The PDK used here is IHP SG13G2 with a modified .lib file: the timing, capacitance and power values were changed, while the .lef, .gds and wire RC files are unchanged. All results below are for the modified .lib, and differ from what the original PDK gives.

==> config.mk <==
export PLATFORM = ihp-sg13g2
export DESIGN_NAME = sng_lfsr8
export DESIGN_NICKNAME = d
export VERILOG_FILES = /design/src/rtl/sng_lfsr8.sv
export SDC_FILE = /design/constraint.sdc
export NUM_CORES = 1
export LEC_CHECK = 0
export BUFFER_PORTS_ARGS = -buffer_cell sg13g2_buf_4
export CELL_PAD_IN_SITES_DETAIL_PLACEMENT = 1
export CELL_PAD_IN_SITES_GLOBAL_PLACEMENT = 1
export CORE_UTILIZATION = 50
export CTS_CLUSTER_SIZE = 6
export DETAILED_ROUTE_END_ITERATION = 12
export GPL_ROUTABILITY_DRIVEN = 0
export HOLD_SLACK_MARGIN = 0.08
export LIB_FILES = /design/modified/sg13g2_stdcell_typ_1p20V_25C.lib
export PLACE_DENSITY = 0.83
export SYNTH_ARGS = -nofsm -noshare
export SYNTH_HDL_FRONTEND = slang
export SYNTH_SLANG_ARGS = --single-unit
==> constraint.sdc <==
create_clock -name clk -period 1.1 [get_ports clk]
set_input_delay 0.11 -clock clk [delete_from_list [all_inputs] [get_ports clk]]
set_output_delay 0.11 -clock clk [all_outputs]
set_load 0.02 [all_outputs]
==> src/rtl/sng_lfsr8.sv <==
// rtl/sng_lfsr8.sv - binary-to-stochastic number generator, 256-cycle stream from an 8-bit value
// The full-period LFSR visits every 8-bit value once per stream, so (lfsr < x_reg) is true exactly x_reg times.
module sng_lfsr8 #(
  parameter logic [7:0] SEED = 8'h01
) (
  input  logic       clk,
  input  logic       rst,
  input  logic       start,
  input  logic [7:0] X,
  output logic       SN,
  output logic       sn_valid,
  output logic       busy,
  output logic       done
);

  typedef enum logic [1:0] {
    IDLE = 2'd0,
    RUN  = 2'd1,
    DONE = 2'd2
  } state_t;

  state_t     state;
  logic [7:0] lfsr;
  logic [7:0] x_reg;
  logic [7:0] cnt;
  logic       fb;
  logic [7:0] lfsr_next;

  // The all-zero-low-bits term splices 0x00 into the cycle between 0x80 and 0x01.
  always_comb begin
    fb        = lfsr[7] ^ lfsr[5] ^ lfsr[4] ^ lfsr[3] ^ (lfsr[6:0] == 7'd0);
    lfsr_next = {lfsr[6:0], fb};
  end

  always_ff @(posedge clk) begin
    if (rst) begin
      state <= IDLE;
      lfsr  <= SEED;
      x_reg <= 8'd0;
      cnt   <= 8'd0;
    end else begin
      case (state)
        IDLE: begin
          if (start) begin
            state <= RUN;
            x_reg <= X;
            lfsr  <= SEED;
            cnt   <= 8'd0;
          end
        end
        RUN: begin
          lfsr <= lfsr_next;
          cnt  <= cnt + 8'd1;
          if (cnt == 8'd255) begin
            state <= DONE;
          end
        end
        DONE: begin
          state <= IDLE;
        end
        default: begin
          state <= IDLE;
        end
      endcase
    end
  end

  assign sn_valid = (state == RUN);
  assign SN       = (state == RUN) && (lfsr < x_reg);
  assign done     = (state == DONE);
  assign busy     = (state != IDLE);

endmodule

==> ihp-sg13g2_excerpts/config.mk <==
# Some lines of ihp-sg13g2/config.mk
# A value set with ?= is a default, which the design's own settings replace.
export DONT_USE_CELLS += \
sg13g2_lgcp_1 \
sg13g2_sighold \
sg13g2_slgcp_1 \
sg13g2_dfrbp_2
export IO_PLACER_V ?= Metal2
export IO_PLACER_H ?= Metal3
export MIN_ROUTING_LAYER    ?= Metal2
export MAX_ROUTING_LAYER    ?= Metal5
==> ihp-sg13g2_excerpts/tech.lef <==
# Some lines of ihp-sg13g2/lef/sg13g2_tech.lef
LAYER Metal2
  TYPE ROUTING ;
  DIRECTION VERTICAL ;
  PITCH 0.48 ;
  WIDTH 0.20 ;
END Metal2
LAYER Metal3
  TYPE ROUTING ;
  DIRECTION HORIZONTAL ;
  PITCH 0.42 ;
  WIDTH 0.20 ;
END Metal3
LAYER Metal4
  TYPE ROUTING ;
  DIRECTION VERTICAL ;
  PITCH 0.48 ;
  WIDTH 0.20 ;
END Metal4
LAYER Metal5
  TYPE ROUTING ;
  DIRECTION HORIZONTAL ;
  PITCH 0.42 ;
  WIDTH 0.20 ;
END Metal5
# Some lines of ihp-sg13g2/lef/sg13g2_stdcell.lef
SITE CoreSite
  CLASS CORE ;
  SIZE 0.48 BY 3.78 ;
END CoreSite
==> ihp-sg13g2_excerpts/setRC.tcl <==
# Some lines of ihp-sg13g2/setRC.tcl
# kohm/um and pF/um, for estimates until the routed wires are extracted.
set_layer_rc -layer Metal2 -resistance 2.53519E-03 -capacitance 1.69121E-04
set_layer_rc -layer Metal3 -resistance 1.54329E-03 -capacitance 1.82832E-04
set_layer_rc -layer Metal4 -resistance 6.31424E-04 -capacitance 1.66454E-04
set_layer_rc -layer Metal5 -resistance 6.84051E-04 -capacitance 8.57431E-05
set_wire_rc -signal -resistance 2.07259E-03 -capacitance 1.73072E-04
set_wire_rc -clock -resistance 2.48603E-03 -capacitance 1.44812E-04
==> ihp-sg13g2_excerpts/modified/cells.lib <==
/* modified .lib: these are not the original PDK's values */
/* Excerpt of the modified library that the flow read. It holds, for a selection of cell families,
   the type with the most instances after synthesis (run 1). Some cells of the worst setup path
   after layout (run 1) are included. Some of that path's arcs have their delay table, with only the
   index points near the path's slews and loads. Of an arc's conditions, only those that set its
   delay on the path are kept. The other tables are samples, cut to their first index points.
   Everything else is left out. */
/* /design/modified/sg13g2_stdcell_typ_1p20V_25C.lib (modified) */
library (sg13g2_stdcell_typ_1p20V_25C) {
  delay_model : table_lookup;
  capacitive_load_unit (1,pf);
  leakage_power_unit : "1pW";
  time_unit : "1ns";
  voltage_unit : "1V";
  nom_voltage : 1.2;
  power_lut_template (POWER_7x7ds1) {
    variable_1 : input_transition_time;
    variable_2 : total_output_net_capacitance;
  }
  lu_table_template (TIMING_DELAY_7x7ds1) {
    variable_1 : input_net_transition;
    variable_2 : total_output_net_capacitance;
  }
  power_lut_template (passive_POWER_7x1ds1) {
    variable_1 : input_transition_time;
  }
  cell (sg13g2_a21oi_1) {
    area : 9.072;
    cell_leakage_power : 50.3699;
    pin (Y) {
      direction : "output";
      function : "!((A1*A2)+B1)";
      internal_power () {
        related_pin : "B1";
        rise_power (POWER_7x7ds1) {
          index_1 ("0.0186, 0.0966, 0.174");
          index_2 ("0.001, 0.0234, 0.039");
          values ( \
            "0.00330717, 0.00396702, 0.00390615", \
            "0.00321951, 0.00360002, 0.00367084", \
            "0.00344661, 0.00348712, 0.00357487" \
          );
        }
      }
    }
    pin (A1) {
      direction : "input";
      capacitance : 0.00268239;
    }
    pin (A2) {
      direction : "input";
      capacitance : 0.00271405;
    }
    pin (B1) {
      direction : "input";
      capacitance : 0.00256168;
    }
  }
  cell (sg13g2_a221oi_1) {
    area : 14.5152;
    pin (Y) {
      direction : "output";
      function : "!((A1*A2)+(B1*B2)+C1)";
      timing () {
        related_pin : "A1";
        timing_sense : negative_unate;
        timing_type : combinational;
        when : "(A2 * B1 * !B2 * !C1)";
        cell_rise (TIMING_DELAY_7x7ds1) {
          index_1 ("0.0186, 0.0966");
          index_2 ("0.001, 0.0234");
          values ( \
            "0.053395, 0.153675", \
            "0.0675685, 0.1689" \
          );
        }
      }
    }
    pin (A1) {
      direction : "input";
      capacitance : 0.00264023;
    }
    pin (A2) {
      direction : "input";
      capacitance : 0.0026722;
    }
    pin (B1) {
      direction : "input";
      capacitance : 0.00260283;
    }
    pin (B2) {
      direction : "input";
      capacitance : 0.00268833;
    }
    pin (C1) {
      direction : "input";
      capacitance : 0.00254175;
    }
  }
  cell (sg13g2_a22oi_1) {
    area : 10.8486;
    pin (Y) {
      direction : "output";
      function : "!((A1*A2)+(B1*B2))";
      timing () {
        related_pin : "A1";
        timing_sense : negative_unate;
        timing_type : combinational;
        when : "(A2 * B1)";
        cell_fall (TIMING_DELAY_7x7ds1) {
          index_1 ("0.0186, 0.0966");
          index_2 ("0.001, 0.0234");
          values ( \
            "0.0222444, 0.069835", \
            "0.0380431, 0.0908545" \
          );
        }
      }
    }
    pin (A1) {
      direction : "input";
      capacitance : 0.00276221;
    }
    pin (A2) {
      direction : "input";
      capacitance : 0.00275516;
    }
    pin (B1) {
      direction : "input";
      capacitance : 0.0027037;
    }
    pin (B2) {
      direction : "input";
      capacitance : 0.0026837;
    }
  }
  cell (sg13g2_and2_1) {
    area : 9.072;
    cell_leakage_power : 115.592;
    pin (X) {
      direction : "output";
      function : "(A*B)";
      timing () {
        related_pin : "A";
        timing_sense : positive_unate;
        timing_type : combinational;
        cell_rise (TIMING_DELAY_7x7ds1) {
          index_1 ("0.0186, 0.0966");
          index_2 ("0.001, 0.0234");
          values ( \
            "0.0457453, 0.0932066", \
            "0.0679562, 0.116089" \
          );
        }
      }
    }
    pin (A) {
      direction : "input";
      capacitance : 0.00266969;
    }
    pin (B) {
      direction : "input";
      capacitance : 0.00266293;
    }
  }
  cell (sg13g2_buf_2) {
    area : 9.072;
    cell_leakage_power : 92.5879;
    pin (X) {
      direction : "output";
      function : "A";
    }
    pin (A) {
      direction : "input";
      capacitance : 0.00209541;
    }
  }
  cell (sg13g2_buf_4) {
    area : 14.5152;
    pin (X) {
      direction : "output";
      function : "A";
      timing () {
        related_pin : "A";
        timing_sense : positive_unate;
        timing_type : combinational;
        cell_rise (TIMING_DELAY_7x7ds1) {
          index_1 ("0.0186, 0.0966");
          index_2 ("0.001, 0.0936, 0.156");
          values ( \
            "0.0496039, 0.10253, 0.133346", \
            "0.0787934, 0.132548, 0.163203" \
          );
        }
      }
    }
    pin (A) {
      direction : "input";
      capacitance : 0.00296172;
    }
  }
  cell (sg13g2_dfrbpq_1) {
    area : 48.9888;
    cell_leakage_power : 265.468;
    pin (Q) {
      direction : "output";
      function : "IQ";
      timing () {
        related_pin : "CLK";
        timing_sense : non_unate;
        timing_type : rising_edge;
        cell_rise (TIMING_DELAY_7x7ds1) {
          index_1 ("0.0186, 0.0966");
          index_2 ("0.001, 0.0234");
          values ( \
            "0.104729, 0.148443", \
            "0.129902, 0.174" \
          );
        }
      }
    }
    pin (CLK) {
      direction : "input";
      capacitance : 0.00224344;
      internal_power () {
        rise_power (passive_POWER_7x1ds1) {
          index_1 ("0.0186, 0.0966, 0.174");
          values ( \
            "0.0176749, 0.0170568, 0.017099" \
          );
        }
      }
    }
    pin (D) {
      direction : "input";
      capacitance : 0.00114989;
    }
    pin (RESET_B) {
      direction : "input";
      capacitance : 0.00412019;
    }
    ff (IQ,IQN) {
      clear : "RESET_B'";
      clocked_on : "CLK";
      next_state : "D";
    }
  }
  cell (sg13g2_inv_1) {
    area : 5.4432;
    cell_leakage_power : 55.4428;
    pin (Y) {
      direction : "output";
      function : "!(A)";
      timing () {
        related_pin : "A";
        timing_sense : negative_unate;
        timing_type : combinational;
        cell_rise (TIMING_DELAY_7x7ds1) {
          index_1 ("0.0186, 0.0966, 0.174");
          index_2 ("0.001, 0.0234, 0.039");
          values ( \
            "0.0154235, 0.0636727, 0.0961028", \
            "0.0298751, 0.0955342, 0.129256", \
            "0.0370945, 0.120773, 0.158428" \
          );
        }
      }
    }
    pin (A) {
      direction : "input";
      capacitance : 0.00226529;
    }
  }
  cell (sg13g2_mux2_1) {
    area : 18.144;
    cell_leakage_power : 140.413;
    pin (X) {
      direction : "output";
      function : "(!S*A0)+(S*A1)";
      timing () {
        related_pin : "A0";
        timing_sense : positive_unate;
        timing_type : combinational;
        cell_rise (TIMING_DELAY_7x7ds1) {
          index_1 ("0.0186, 0.0966, 0.174");
          index_2 ("0.001, 0.0234");
          values ( \
            "0.0645429, 0.122237", \
            "0.0935559, 0.151521", \
            "0.113299, 0.171994" \
          );
        }
      }
    }
    pin (A0) {
      direction : "input";
      capacitance : 0.00250249;
    }
    pin (A1) {
      direction : "input";
      capacitance : 0.00259615;
    }
    pin (S) {
      direction : "input";
      capacitance : 0.00454528;
    }
  }
  cell (sg13g2_nand2_1) {
    area : 7.2576;
    cell_leakage_power : 65.8089;
    pin (Y) {
      direction : "output";
      function : "!(A*B)";
      timing () {
        related_pin : "A";
        timing_sense : negative_unate;
        timing_type : combinational;
        cell_rise (TIMING_DELAY_7x7ds1) {
          index_1 ("0.0186, 0.0966, 0.174");
          index_2 ("0.001, 0.0234, 0.039");
          values ( \
            "0.011359, 0.0434302, 0.065048", \
            "0.0218528, 0.0647565, 0.0871455", \
            "0.0270896, 0.081654, 0.106717" \
          );
        }
      }
    }
    pin (A) {
      direction : "input";
      capacitance : 0.00274163;
    }
    pin (B) {
      direction : "input";
      capacitance : 0.00282921;
    }
  }
  cell (sg13g2_nor2_1) {
    area : 7.2576;
    cell_leakage_power : 34.8279;
    pin (Y) {
      direction : "output";
      function : "!(A+B)";
      internal_power () {
        related_pin : "B";
        rise_power (POWER_7x7ds1) {
          index_1 ("0.0186, 0.0966, 0.174");
          index_2 ("0.001, 0.0234");
          values ( \
            "0.00227585, 0.00270153", \
            "0.00219086, 0.00244346", \
            "0.00234786, 0.00242092" \
          );
        }
      }
    }
    pin (A) {
      direction : "input";
      capacitance : 0.00310149;
    }
    pin (B) {
      direction : "input";
      capacitance : 0.00297744;
    }
  }
  cell (sg13g2_nor2b_1) {
    area : 9.072;
    pin (Y) {
      direction : "output";
      function : "!(A+!B_N)";
      timing () {
        related_pin : "B_N";
        timing_sense : positive_unate;
        timing_type : combinational;
        cell_rise (TIMING_DELAY_7x7ds1) {
          index_1 ("0.0186, 0.0966");
          index_2 ("0.001, 0.0234");
          values ( \
            "0.0668583, 0.188975", \
            "0.098049, 0.220396" \
          );
        }
      }
    }
    pin (A) {
      direction : "input";
      capacitance : 0.00298195;
    }
    pin (B_N) {
      direction : "input";
      capacitance : 0.00231125;
    }
  }
  cell (sg13g2_o21ai_1) {
    area : 9.072;
    cell_leakage_power : 70.9184;
    pin (Y) {
      direction : "output";
      function : "!((A1+A2)*B1)";
      timing () {
        related_pin : "A1";
        timing_sense : negative_unate;
        timing_type : combinational;
        cell_rise (TIMING_DELAY_7x7ds1) {
          index_1 ("0.0186, 0.0966");
          index_2 ("0.001, 0.0234, 0.039");
          values ( \
            "0.0501311, 0.16772, 0.248238", \
            "0.0715112, 0.192024, 0.272754" \
          );
        }
      }
    }
    pin (A1) {
      direction : "input";
      capacitance : 0.00310183;
    }
    pin (A2) {
      direction : "input";
      capacitance : 0.00307335;
    }
    pin (B1) {
      direction : "input";
      capacitance : 0.00295286;
    }
  }
  cell (sg13g2_tiehi) {
    area : 7.2576;
    cell_leakage_power : 43.5496;
    pin (L_HI) {
      direction : "output";
      function : "1";
    }
  }
  cell (sg13g2_xnor2_1) {
    area : 14.5152;
    cell_leakage_power : 159.709;
    pin (Y) {
      direction : "output";
      function : "!(A^B)";
      timing () {
        related_pin : "A";
        timing_sense : non_unate;
        timing_type : combinational;
        cell_rise (TIMING_DELAY_7x7ds1) {
          index_1 ("0.0186, 0.0966, 0.174");
          index_2 ("0.001, 0.0234");
          values ( \
            "0.0320937, 0.109985", \
            "0.0483433, 0.128964", \
            "0.0584378, 0.145357" \
          );
        }
      }
    }
    pin (A) {
      direction : "input";
      capacitance : 0.00601532;
    }
    pin (B) {
      direction : "input";
      capacitance : 0.00544449;
    }
  }
}
Results with the modified .lib:
== The excerpt's cells in the synthesized netlist (run 1) ==
Instances and area
  dfrbpq_1: number 26, area 1273.7 um^2
  nor2_1: number 20, area 145.2 um^2
  nand2_1: number 18, area 130.6 um^2
  a21oi_1: number 17, area 154.2 um^2
  a22oi_1: number 14, area 151.9 um^2
  inv_1: number 11, area 59.9 um^2
  o21ai_1: number 6, area 54.4 um^2
  mux2_1: number 4, area 72.6 um^2
  buf_2: number 4, area 36.3 um^2
  a221oi_1: number 3, area 43.5 um^2
  xnor2_1: number 2, area 29.0 um^2
  and2_1: number 2, area 18.1 um^2
  nor2b_1: number 2, area 18.1 um^2
  tiehi: number 1, area 7.3 um^2
  types not in the excerpt (14): number 24, area 268.5 um^2
  total: number 154, area 2463.4 um^2

== Cell delays on the worst setup path of the routed design (run 1) ==
With extracted wires. A load is pins plus wire; the timer also models wire resistance, so a delay can differ from the table's value at that load.
Launch
  kind: reg2out
  launch clock arrival: 0.1241 ns
Arcs
  dfrbpq_1: timing arc CLK->Q, transitions rise->rise, wire delay to the input 0.0000 ns, input transition 0.0294 ns, fanout 2, load 0.0123 pF, arc delay 0.1302 ns
  nor2b_1: timing arc B_N->Y, transitions rise->rise, wire delay to the input 0.0002 ns, input transition 0.0394 ns, fanout 1, load 0.0089 pF, arc delay 0.1182 ns
  a22oi_1: timing arc A1->Y, transitions rise->fall, wire delay to the input 0.0001 ns, input transition 0.0864 ns, fanout 1, load 0.0039 pF, arc delay 0.0427 ns
  a21o_1: timing arc B1->X, transitions fall->fall, wire delay to the input 0.0000 ns, input transition 0.0296 ns, fanout 1, load 0.0036 pF, arc delay 0.0510 ns
  a221oi_1: timing arc A1->Y, transitions fall->rise, wire delay to the input 0.0000 ns, input transition 0.0143 ns, fanout 1, load 0.0060 pF, arc delay 0.0752 ns
  buf_4: timing arc A->X, transitions rise->rise, wire delay to the input 0.0001 ns, input transition 0.0708 ns, fanout 1, load 0.0225 pF, arc delay 0.0815 ns
End of the path
  arrival: 0.6236 ns
  required time: 0.9900 ns
  slack: 0.3664 ns

Results with the modified .lib:
==> metrics.cfg, run 1 <==
[status]
status = complete, no violations

[placement]
placed_area_um2 = 2830
dp.cells = 194
portBuffers = 14
hpwlAfterDp_mm = 3.36

[cts]
htreeDepth = 2
clockBufferDepth = 2
tritoncts = done
cts_buffers = 5
cts-root-buf = buf_4
cts_hold_buf = 7
cts_resized = 0
cts_setup_buffers = 0
clock-sinks = 26
clk_latency_ns = 0.13
clk_pin_slew_ns = 0.03

[setup_path]
timing.rr.end = cnt[4]
endpoint_kind = primary output
crit_family = compound AO/OA/AOI/OAI gates
cpMaxStageDelayCell = dfrbpq_1
worst-path-buf-inv = 1
ff2ff_path_depth = 4
worst-path-max-fanout = 2
max_stage_delay_ns = 0.13
arrival_ns = 0.62
reg2reg_from = cnt[1]
r2r_setup_slack_ns = 0.43
crit_path_cell_trace = nor2b_1, a22oi_1, a21o_1, a221oi_1, buf_4
required_ns = 0.99
criticalPathCategory = reg2out
start_kind = flip-flop

[sta]
drv_slew = 0
skew_ns = 0.00405
slew_headroom_pct = 95.1
drv_fanout = 0
fin_setup_tns_ns = 0
tightestPinTransition_ns = 0.124
fin_crit_sh_pct = 66.7
post-route-min-period_ns = 0.734
worst_hold_slack_ns = 0.0892
setup_viol = 0
rsz0062_at_grt = no
fmax_ghz = 1.36
hold_viol = 0

[route]
routed_wl_mm = 4.69
firstDrtPassIters = 3
drc = 0
wl_per_cell_um = 22.5
routed_via_density = 5.48
ant_nets = 0
vias = 1140
drt_iter0_drc = 38

[global_route]
grt_busiest_layer = Metal2
use_metal4_pct = 0
grtUsagemetal3_pct = 9.21
grt_pass1_vias = 1220
antenna_found_initial = 0
grt_max_degree = 9
grt.total_usage_pct = 6.38
use_metal2_pct = 17.4
grt_pass1_wl_mm = 7.70
gr-total-overflow = 0

[layout]
instances_no_fill = 208
syn2layout_area_growth_pct = 23.0
nNetsFinal = 219
design_area_um2 = 3030
antenna_cells = 0
layout-drive-gt1-share_pct = 11.5

[synthesis]
synth_area_leaders = dfrbpq_1 52%, a21oi_1 6.3%, a22oi_1 6.2%, nor2_1 5.9%, nand2_1 5.3%
synth_top_cell_by_area = dfrbpq_1
synth.avg_cell_area_um2 = 16.0
netlist_area_um2 = 2460
synth_common_cells = 26 x dfrbpq_1, 20 x nor2_1, 18 x nand2_1, 17 x a21oi_1, 14 x a22oi_1
yosys_warnings = 1
ys.flop_type = dfrbpq_1
ys_seq_area_share_pct = 51.7
yosys.area.top_type_share_pct = 51.7
synth-seq-cells = 26
synth.distinct_cells = 28
synth.most_common_cell = dfrbpq_1
postSynthCellCount = 154

[hold_path]
min_path_type = in2reg
hp-start = start
worstHoldEndpoint = state[0]
worstHoldPathCells = 3

[floorplanning]
n_tap_cell = 0
start_util_pct = 52.0
die-area_um2 = 11100
rows = 18
die_w_um = 105
core_area_um2 = 4740
die_h_um = 105
io-pin-count = 15

[pwr]
cellLeakagePower_nw = 70.0
vdd_drop_max_mv = 6.57
p_per_area_nw_per_um2 = 938

[job]
maxCapViolCount = 0

metrics by stage:
stage               util [%]  setup WS [ns]  total power, mW
floorplan                  -          0.538             2.25
CTS                     64.0          0.383             2.85
global route            64.0          0.304             2.92
finish                  64.0          0.366             2.84
global placement        59.8          0.485             2.33
detailed placement      59.8          0.452             2.34
worst max path at each step:
| stage | from | endpoint | depth (start not counted) |
|---|---|---|---|
| after floorplan | cnt[1] | cnt[4] | 5 |
| after global routing | x_reg[0] | SN | 5 |
| after CTS | lfsr[1] | SN | 5 |
| after global placement | state[1] | lfsr[1] | 6 |
| after detailed placement | cnt[2] | cnt[4] | 4 |
| final | x_reg[0] | SN | 5 |
report_power, final:
part | internal [mW] | switching (mW) | total [mW]
clock network | 0.316 | 0.177 | 0.494
logic | 0.124 | 0.0931 | 0.217
registers | 2.11 | 0.0210 | 2.13
logic make-up (layout without fill, tap and decap cells):
family | Yosys count | after routing | share of synthesized area, %
xor gates and xnor gates | 3 | 3 | 1.77
muxes | 4 | 4 | 2.95
AOI/OAI and AO/OA | 42 | 42 | 17.5
other | 1 | 26 | 0.295
buffers and inverters | 19 | 48 | 5.74
DFF | 26 | 26 | 51.7
and+or+nand+nor | 59 | 59 | 20.0
tightest hold or removal path, cell delays in order:
cell and delay [ns]:
buf_4 0.04, nand2_1 0.02, a21oi_1 0.02
metal layers:
metal / share of wire, % / routed length (µm)
Metal2: 60 / 2820
Metal3: 39 / 1840
Metal4: 0.45 / 21
Metal5: 0 / 0
cell type report:
type / instances / area, µm²
Clock buffer: 5 / 72.6
Fill cell: 300 / 1710
Tie cell: 26 / 189
Inverter: 12 / 67.1
Sequential cell: 26 / 1270
Multi-Input combinational cell: 108 / 1040
Timing Repair Buffer: 29 / 376
Clock inverter: 2 / 10.9
layout by cell type (no fill, tap or decap):
cell	netlist	layout
nand2b_1	5	5
nand2_1	18	18
a22oi_1	14	14
nor2_2	2	2
dlygate4sd3_1	0	7
buf_4	0	19
dfrbpq_1	26	26
tiehi	1	26
xnor2_1	2	2
nand4_1	4	4
a21o_1	1	1
o21ai_1	6	6
inv_1	11	13
inv_2	1	1
buf_1	2	8
xor2_1	1	1
a21oi_2	1	1
nor2b_1	2	2
a221oi_1	3	3
and2_1	2	2
nor2_1	20	20
mux2_1	4	4
nor4_1	1	1
and4_1	1	1
a21oi_1	17	17
nand2b_2	1	1
nand3b_1	1	1
nand3_1	2	2
(Power assumes the default switching activity.)
==> run 2, diff against run 1 <==
--- a/config.mk
+++ b/config.mk
@@ -8,13 +8,13 @@
 export BUFFER_PORTS_ARGS = -buffer_cell sg13g2_buf_4
 export CELL_PAD_IN_SITES_DETAIL_PLACEMENT = 1
 export CELL_PAD_IN_SITES_GLOBAL_PLACEMENT = 1
-export CORE_UTILIZATION = 50
+export CORE_UTILIZATION = 46
 export CTS_CLUSTER_SIZE = 6
 export DETAILED_ROUTE_END_ITERATION = 12
 export GPL_ROUTABILITY_DRIVEN = 0
 export HOLD_SLACK_MARGIN = 0.08
 export LIB_FILES = /design/modified/sg13g2_stdcell_typ_1p20V_25C.lib
-export PLACE_DENSITY = 0.83
+export PLACE_DENSITY = 0.77
 export SYNTH_ARGS = -nofsm -noshare
 export SYNTH_HDL_FRONTEND = slang
 export SYNTH_SLANG_ARGS = --single-unit
==> constraint.sdc (replaced) <==
create_clock -name clk -period 0.8 [get_ports clk]
set_input_delay 0.08 -clock clk [delete_from_list [all_inputs] [get_ports clk]]
set_output_delay 0.08 -clock clk [all_outputs]
set_load 0.02 [all_outputs]
Results with the modified .lib:
==> metrics.cfg, run 2 (synthesis results as in run 1) <==
[route]
ant_nets = 0  ; unchanged
drt_iter0_drc = 65  ; was 38
metal2_length_mm = 2.61  ; was 2.82 mm
wl_metal3_mm = 1.83  ; was 1.84 mm
firstDrtPassIters = 4  ; was 3
wl_per_cell_um = 21.5  ; was 22.5 µm
drc = 0  ; unchanged
vias = 1171  ; was 1,140
routed_wl_mm = 4.53  ; was 4.69 mm
wl_metal4_um = 95  ; was 21 µm
routed_via_density = 5.55  ; was 5.48

[setup_path]
endpoint_kind = primary output  ; unchanged
start_kind = flip-flop  ; unchanged
arrival_ns = 0.60  ; was 0.62 ns
ff2ff_path_depth = 6  ; was 4
criticalPathCategory = reg2out  ; unchanged
cpMaxStageDelayCell = dfrbpq_1  ; unchanged
worst-path-max-fanout = 5  ; was 2
crit_path_cell_trace = nor2_1, a22oi_1, a21o_1, a221oi_1, buf_4  ; was nor2b_1, a22oi_1, a21o_1, a221oi_1, buf_4
required_ns = 0.72  ; was 0.99 ns
max_stage_delay_ns = 0.14  ; was 0.13 ns

[global_route]
grt_max_degree = 9  ; unchanged
gr-total-overflow = 0  ; unchanged
antenna_found_initial = 0  ; unchanged
grt_pass1_vias = 1239  ; was 1,220
grt.total_usage_pct = 5.67  ; was 6.38%
grt_pass1_wl_mm = 7.60  ; was 7.70 mm

[pwr]
p_per_area_nw_per_um2 = 1270  ; was 938 nW/µm²
p_int_mw = 3.52  ; was 2.55 mW
clock_power_share_pct = 16.8  ; was 17.4%
p_switching_mw = 0.372  ; was 0.291 mW
combPwrFrac_pct = 8.0  ; was 7.6%
total_power_mw = 3.90  ; was 2.84 mW
vdd_drop_max_mv = 11.0  ; was 6.57 mV
cellLeakagePower_nw = 75.4  ; was 70.0 nW
power_frac_seq_pct = 75.2  ; was 75.0%
switching_share_pct = 9.56  ; was 10.2%

[placement]
placed_area_um2 = 2830  ; unchanged
dp.cells = 194  ; unchanged
portBuffers = 14  ; unchanged
hpwlAfterDp_mm = 3.61  ; was 3.36 mm
dp_slack_ns = 0.172  ; was 0.452 ns

[sta]
fin_crit_sh_pct = 84.9
setup_slack_ns = 0.121  ; was 0.366 ns
drv_slew = 0  ; unchanged
skew_ns = 0.00139  ; was 0.00405 ns
fmax_ghz = 1.47
hold_viol = 0  ; unchanged
tightestPinTransition_ns = 0.118  ; was 0.124 ns
fin_setup_tns_ns = 0  ; unchanged
slew_headroom_pct = 95.3  ; was 95.1%
post-route-min-period_ns = 0.679
setup_viol = 0  ; unchanged
rsz0062_at_grt = no  ; unchanged
drv_fanout = 0  ; unchanged
worst_hold_slack_ns = 0.177  ; was 0.0892 ns

[status]
status = complete, no violations  ; unchanged

[floorplanning]
io-pin-count = 15  ; unchanged
die-area_um2 = 11700  ; was 11,100 µm²
die_w_um = 108  ; was 105 µm
start_util_pct = 50.0  ; was 52.0%
die_h_um = 108  ; was 105 µm
rows = 18  ; unchanged
n_tap_cell = 0  ; unchanged
core_area_um2 = 4930  ; was 4740 µm²

[hold_path]
worstHoldPathCells = 2  ; was 3
min_path_type = reg2reg  ; was in2reg

[layout]
design_area_um2 = 3080  ; was 3030 µm²
instances_no_fill = 211  ; was 208
antenna_cells = 0  ; unchanged
nNetsFinal = 222  ; was 219
final_cell_mix = 26 x dfrbpq_1, 26 x tiehi, 20 x nor2_1  ; unchanged
fin_util_pct = 62.4  ; was 64.0%
syn2layout_area_growth_pct = 25.0  ; was 23.0%
layout-drive-gt1-share_pct = 11.4  ; was 11.5%

[cts]
clockBufferDepth = 2  ; unchanged
cts-root-buf = buf_4  ; unchanged
cts_buffers = 5  ; unchanged
tritoncts = done  ; unchanged
clk_latency_ns = 0.12  ; was 0.13 ns
cts_setup_buffers = 0  ; unchanged
clk_pin_slew_ns = 0.03  ; about the same
htreeDepth = 2  ; unchanged
clock-sinks = 26  ; unchanged

[job]
maxCapViolCount = 0  ; unchanged

-- run 2: changes by cell type in the layout (fill, tap and decap cells not counted) --
cell and change:
dlygate4sd3_1 +3
-- run 2: area by class of cell --
| class | count | area (µm²) |
|---|---|---|
| clock inverter | 2 | 10.9 |
| fill | 326 | 1850 |
| multi-input combinational | 108 | 1040 |
| timing repair buffer | 32 | 425 |
| clock buffer | 5 | 72.6 |
| sequential | 26 | 1270 |
| tie | 26 | 189 |
| inverter | 12 | 67.1 |
-- run 2: metal layers --
| metal | global-route usage (%) | share of wire, % |
|---|---|---|
| Metal5 | 0 | 0 |
| Metal4 | 0.161 | 2.1 |
| Metal3 | 8.02 | 40 |
| Metal2 | 15.5 | 58 |
-- run 2: path summary, 6_finish.rpt --
| check | start | to | slack, ns |
|---|---|---|---|
| setup / recovery | lfsr[1] | SN | 0.12 |
| setup reg to reg | state[1] | lfsr[7] | 0.16 |
| hold / removal | x_reg[0] | x_reg[0] | 0.18 |
| hold reg to reg | x_reg[0] | x_reg[0] | 0.18 |
-- run 2: what timing repair did --
| item | 4_1_cts | 5_1_grt |
|---|---|---|
| hold endpoints to repair | 11 | 0 |
| hold buffers | 10 | 0 |
| resized for setup | 0 | 0 |
-- run 2: power groups by stage --
stage | clock network [mW] | registers (mW) | logic (mW)
after floorplan | 0 | 2.95 | 0.152
after CTS | 0.674 | 2.93 | 0.308
final | 0.654 | 2.93 | 0.311
after global placement | 0 | 2.95 | 0.248
after global routing | 0.714 | 2.93 | 0.343
after detailed placement | 0 | 2.96 | 0.256
-- run 2: worst max-delay path, delay by kind of cell (launching register included) --
family | cells | cell delay (ns)
DFF | 1 | 0.14
AOI/OAI and AO/OA | 3 | 0.16
buffers and inverters | 1 | 0.08
and+or+nand+nor | 1 | 0.10
